## src/rtl/sdes_pkg.sv

```systemverilog
// Shared S-DES definitions: key-schedule state encoding, permutation tables and
// the bit-level helpers reused by every S-DES stage.
package sdes_pkg;

  // P10 is a reserved encoding; the P10 load happens on the IDLE handshake.
  typedef enum logic [2:0] {
    IDLE   = 3'd0,
    P10    = 3'd1,
    SHIFT1 = 3'd2,
    SHIFT2 = 3'd3,
    DONE   = 3'd4
  } state_t;

  // 1-based source positions; position 1 is bit 0 (the MSB) of a [0:N] vector.
  localparam int P10_TABLE [10] = '{3, 5, 2, 7, 4, 10, 1, 9, 8, 6};
  localparam int P8_TABLE  [8]  = '{6, 3, 7, 4, 8, 5, 10, 9};

  function automatic logic [0:9] p10(input logic [0:9] k);
    logic [0:9] r;
    r = '0;
    for (int i = 0; i < 10; i++) r[4'(i)] = k[4'(P10_TABLE[i] - 1)];
    return r;
  endfunction

  function automatic logic [0:7] p8(input logic [0:9] k);
    logic [0:7] r;
    r = '0;
    for (int i = 0; i < 8; i++) r[3'(i)] = k[4'(P8_TABLE[i] - 1)];
    return r;
  endfunction

  // Rotate one 5-bit half left by n; halves never exchange bits.
  function automatic logic [0:4] ls(input logic [0:4] half, input int n);
    logic [0:4] r;
    r = '0;
    for (int i = 0; i < 5; i++) r[3'(i)] = half[3'((i + n) % 5)];
    return r;
  endfunction

endpackage

```

## src/rtl/sdes_p8.sv

```systemverilog
// Combinational P8 compression: selects 8 of the 10 shift-register bits.
module sdes_p8
  import sdes_pkg::*;
(
  input  logic [0:9] din,
  output logic [0:7] dout
);

  assign dout = p8(din);

endmodule

```

## src/rtl/sdes_keygen.sv

```systemverilog
// S-DES key schedule: takes a 10-bit master key on a handshake and presents
// subkeys k1/k2 three cycles later, in swapped order when decrypting.
module sdes_keygen
  import sdes_pkg::*;
#(
  parameter bit HOLD_KEYS = 1'b1
) (
  input  logic       clk,
  input  logic       rst,
  input  logic [0:9] key,
  input  logic       dec,
  input  logic       key_valid,
  output logic       key_ready,
  output logic [0:7] k1,
  output logic [0:7] k2,
  output logic       keys_valid,
  input  logic       keys_ready,
  output logic       busy
);

  state_t     state, state_nxt;
  logic [0:9] sr;
  logic [0:9] sr_ls1, sr_ls2, sr_shift;
  logic [0:7] ka;
  logic [0:7] p8_out;
  logic       dec_r;
  logic       keys_taken;

  assign key_ready  = (state == IDLE);
  assign busy       = (state != IDLE);
  assign keys_taken = keys_valid && keys_ready;

  // LS-2 in SHIFT2 applies on top of the LS-1 already stored in sr.
  assign sr_ls1   = {ls(sr[0:4], 1), ls(sr[5:9], 1)};
  assign sr_ls2   = {ls(sr[0:4], 2), ls(sr[5:9], 2)};
  assign sr_shift = (state == SHIFT2) ? sr_ls2 : sr_ls1;

  sdes_p8 u_p8 (
    .din  (sr_shift),
    .dout (p8_out)
  );

  always_comb begin
    // NOTE: next state defaults to the current state first, so no path leaves it unassigned (no latch).
    state_nxt = state;
    case (state)
      IDLE:    if (key_valid) state_nxt = SHIFT1;
      SHIFT1:  state_nxt = SHIFT2;
      SHIFT2:  state_nxt = DONE;
      DONE:    if (keys_taken) state_nxt = IDLE;
      default: state_nxt = IDLE;
    endcase
  end

  // NOTE: sequential state uses non-blocking assignments so every register samples pre-edge values.
  always_ff @(posedge clk) begin
    if (rst) state <= IDLE;
    else     state <= state_nxt;
  end

  // NOTE: working registers are not reset; they are always reloaded before anything reads them.
  always_ff @(posedge clk) begin
    case (state)
      IDLE: begin
        if (key_valid) begin
          sr    <= p10(key);
          dec_r <= dec;
        end
      end
      SHIFT1: begin
        sr <= sr_shift;
        ka <= p8_out;
      end
      SHIFT2:  sr <= sr_shift;
      default: ;
    endcase
  end

  // keys_valid rises one cycle into DONE, giving the 3-edge latency after acceptance.
  always_ff @(posedge clk) begin
    if (rst) begin
      k1         <= '0;
      k2         <= '0;
      keys_valid <= 1'b0;
    end else begin
      case (state)
        SHIFT2: begin
          k1 <= dec_r ? p8_out : ka;
          k2 <= dec_r ? ka : p8_out;
        end
        DONE: begin
          if (keys_taken) begin
            keys_valid <= 1'b0;
            if (!HOLD_KEYS) begin
              k1 <= '0;
              k2 <= '0;
            end
          end else begin
            keys_valid <= 1'b1;
          end
        end
        default: ;
      endcase
    end
  end

endmodule

```

## config.mk

```make
export PLATFORM = asap7
export DESIGN_NAME = sdes_keygen
export DESIGN_NICKNAME = d
export VERILOG_FILES = /design/src/rtl/sdes_pkg.sv /design/src/rtl/sdes_p8.sv /design/src/rtl/sdes_keygen.sv
export SDC_FILE = /design/constraint.sdc
export NUM_CORES = 1
export LEC_CHECK = 0
export BUFFER_PORTS_ARGS = -buffer_cell BUFx2_ASAP7_75t_R
export CAP_MARGIN = 20
export CORE_ASPECT_RATIO = 2
export CORE_MARGIN = 2
export CORE_UTILIZATION = 35
export CORNER = BC
export DETAILED_ROUTE_END_ITERATION = 8
export PLACE_DENSITY_LB_ADDON = 0.1
export SYNTH_ARGS = -nofsm -noshare
export SYNTH_HDL_FRONTEND = slang
export SYNTH_SLANG_ARGS = --single-unit
```

## constraint.sdc

```tcl
# times in ps, capacitances in fF
create_clock -name clk -period 200 [get_ports clk]
set_input_delay 10 -clock clk [delete_from_list [all_inputs] [get_ports clk]]
set_output_delay 10 -clock clk [all_outputs]
set_load 1 [all_outputs]
```

==> results <==
- The run finished with clean final reports.
- The final hold violation count is 0.
- Across all hold checks on the routed design, the worst slack comes to 1.798 ps.
- The worst setup path is captured at an output pin.
- In this run the cell area of the synthesized design comes to 18.28 µm².
- The master of the slowest instance on the critical path is DFFHQNx1.
- The CTS root buffer is BUFx2.
- For this run, the total global-route usage over all layers was measured as 0.03688.
- For this run, the number of Yosys warnings is 1.
- The required time at the worst-slack endpoint is 190 ps.
- The compound-cell area share of the yosys netlist is 0.2711.
- The later-pin clock latency in the skew report is 37 ps.
- The congestion estimate from routability-driven global placement came to 0.5233.
- The most used flip-flop cell after synthesis is DFFHQNx1.
- The number of buffer cells added on primary ports is 20.
- The library cell used most frequently in the layout, excluding fill and tap cells, is BUFx2.
- The total negative slack is 0 ps.
- For this configuration, the core starts out at a cell density of 0.3644.
- Of the total synthesized cell area, the portion taken by XOR and XNOR cells is 0.
- The via count normalized by instance count is 5.008.
- Counting buffers and inverters, the worst setup path is 2 cells deep.
- The pin count of the biggest net entering global routing is 15.
- In this run the post-CTS setup repair buffer count came out at 0.
- The maximum clock rate is 5.250 GHz.
- The core area is 50.17 µm².
- VDD sags by at most 4986 µV.
- TritonCTS created 3 clock buffers.
- TritonCTS built the clock tree.
- The critical path class is flip-flop to output pin.
- The number of global-route vias before repair was 1,220.
- A synthesized cell averages 0.1270 µm².
- The worst max-slew margin expressed relative to the limit is 0.7768.
- The cell class contributing the biggest share of worst-path delay is flip-flops.
- After floorplanning, the core was divided into 37 placement rows.
- Before antenna repair, the detailed router went through 2 iterations.
- STA classifies the critical path startpoint as a flip-flop.
- Data arrives at the worst endpoint at 180 ps.
- In the global route stage, M4 resource usage came out at 0.01303.
- In this run the worst path has a maximum fanout of 9.
- The portion of the clock cycle consumed by the worst path in the final layout is 0.9523.
- For this run, global-route usage on M2 was measured as 0.05439.
- For this run, asynchronously set or reset flops after synthesis account for 0.
- The number of routed nets with antenna violations is 0.
- Power spread over the standard cell area amounts to 19,760 nW/µm².
- The horizontal die dimension is 9.110 µm.
- The adder-cell share of the synthesized area is 0.
- The final max-slew violation count came to 0.
- The synthesized netlist cell count is 144.
- The repair_antennas step left the layout with diodes totalling 0.
- The layout overhead on the synthesized area is 21.21%.
- The first global-routing pass estimated 589 µm of wire.
- After clock tree synthesis, the clock-pin slew on the worst setup and hold paths is 30 ps.
- The max-capacitance violation count is 0.
- The wire length after detailed routing is 377 µm.
- The most utilized layer in the global route result is M3.
- Walking the worst path, the cells encountered are AND3x1, BUFx2.
- The ratio of cells with drive above 1 in the final layout is 0.4138.
- The top cell types in the final layout, fill and taps aside, are BUFx2 (35), DFFHQNx1 (25), INVx1 (21).
- The pin slew with the least headroom to its limit is 71.42 ps.
- The die span in y is 14.22 µm.
- The final critical path time including I/O delays and setup is 190.5 ps.
- The worst-case clock buffer depth is 2.
- The combined buffer and inverter count along the critical path is 1.
- The tightest min-delay check is of the input pin to flip-flop type.
- The total congestion overflow is 0.
- The simple logic cell fraction of the synthesized area is 0.1754.
- The path depth of the worst reg2reg path is 4.
- The detail-routed net length per standard cell is 1.520 µm.
- The worst hold path passes through 3 cells.
- The HPWL after detailed placement is 312.4 µm.
- The final count of negative-setup-slack endpoints is 0.
- For this run, global-route usage on M3 was measured as 0.09170.
- The total power after layout is 0.0004379 W.
- In this run the number of H-tree levels came out at 1.
- Counting every sink on the clock net gives 25.
- The detailed router finished its first iteration with 22 violations.
- The total via count in the routed design is 1,242.
- Setup repair after global routing left no endpoint under its margin.
- The analysis attributes to cell leakage a power of 12.48 nW.
- The synthesized netlist contains 31 unique library cells.
- After the last flow step, the layout net total stands at 190.
- For this run, design rule violations remaining after detail routing come to 0.
- The largest family of logic cells by synthesized area is compound AO/OA/AOI/OAI gates.
- Of the synthesized area, sequential elements account for 0.3987.
- Counting flops and latches in the post-synthesis netlist gives 25.
- In this design, the stage delay of the slowest critical-path cell is 63 ps.
- The I/O pin count is 34.
- On the final layout, the worst clock skew is 3.031 ps.
- The die covers 129.5 µm².
-- cell families after synthesis --
kind of cell	Yosys count
buf+inv	41
simple gates	36
flops	25
other cells	1
compound gates	41
-- flip-flops by register name, indices dropped and copies added, names as in the netlist --
signal and count:
sr 8, k1 4, k2 4, ka 4, state 3, dec_r 1, keys_valid 1
-- synthesized netlist by cell type (2+ instances only) --
cell	number	area [µm²]
OR3x1	5	0.4374
AOI211x1	2	0.3499
AO21x1	3	0.2624
BUFx2	12	0.8748
INVx1	21	0.9185
OR2x2	2	0.1750
NAND2x1	12	1.050
AND3x1	5	0.4374
OAI22x1	2	0.2916
AND2x2	6	0.5249
AOI21x1	6	0.6998
OA211x2	7	0.8165
BUFx6f	4	0.5832
NOR2x1	2	0.1750
AO221x1	2	0.2916
DFFHQNx1	25	7.290
OA21x2	11	1.123
AOI22x1	4	0.5832
-- final cells by class --
type | instances | area [µm²]
fill | 288 | 28.01
multi-input combinational | 77 | 8.165
sequential | 25 | 7.290
timing repair buffer | 36 | 2.697
tap | 74 | 2.158
inverter | 24 | 1.210
tie | 8 | 0.3499
clock buffer | 4 | 0.2916
-- worst paths after layout --
kind                              start               endpoint  slack (ps)
hold reg to reg         sr[5]$_DFFE_PP_    sr[8]$_SDFFCE_PP0P_          38
hold / removal                key_valid  state[1]$_SDFFE_PP0P_           2
setup reg to reg  state[0]$_SDFFE_PP0P_        sr[0]$_DFFE_PP_          25
setup / recovery  state[0]$_SDFFE_PP0P_              key_ready          10
-- power by group --
| group | internal, W | switching (W) | total (W) | leakage [nW] |
|---|---|---|---|---|
| registers | 0.000222 | 0.0000201 | 0.000242 | 3.97 |
| logic | 0.0000547 | 0.0000573 | 0.000112 | 8.34 |
| clock network | 0.0000269 | 0.0000569 | 0.0000838 | 0.174 |
| total | 0.000304 | 0.000134 | 0.000438 | 12.5 |
-- through the flow --
| stage | cells | setup WS, ps | instance area [µm²] | util |
|---|---|---|---|---|
| 2_1_floorplan | 151 | 43.71 | 18.59 | - |
| 3_3_place_gp | 233 | 26.67 | 21.07 | 0.4199 |
| 3_5_place_dp | 233 | 27.15 | 21.07 | 0.4199 |
| 4_1_cts | 248 | 9.621 | 22.16 | 0.4417 |
| 5_1_grt | 248 | 4.494 | 22.16 | 0.4417 |
| 6_report | 248 | 9.540 | 22.16 | 0.4417 |
-- what timing repair did --
| action | CTS | global route |
|---|---|---|
| hold buffers | 11 | 0 |
| hold endpoints to repair | 10 | 0 |
| resized for setup | 0 | 0 |
-- routing by layer --
layer / wire (µm) / vias to the layer above
M5: 19 / 0
M6: 0 / 0
M3: 221 / 52
M2: 113 / 647
M4: 22 / 20
M7: 0 / -
M1: - / 523
-- worst register-to-register path, stage by stage, from the launching register on --
cell and delay, ps:
DFFHQNx1 63, AND3x1 55, BUFx3 27, AOI22x1 9
AOI22x1 12
(Power assumes the default switching activity.)
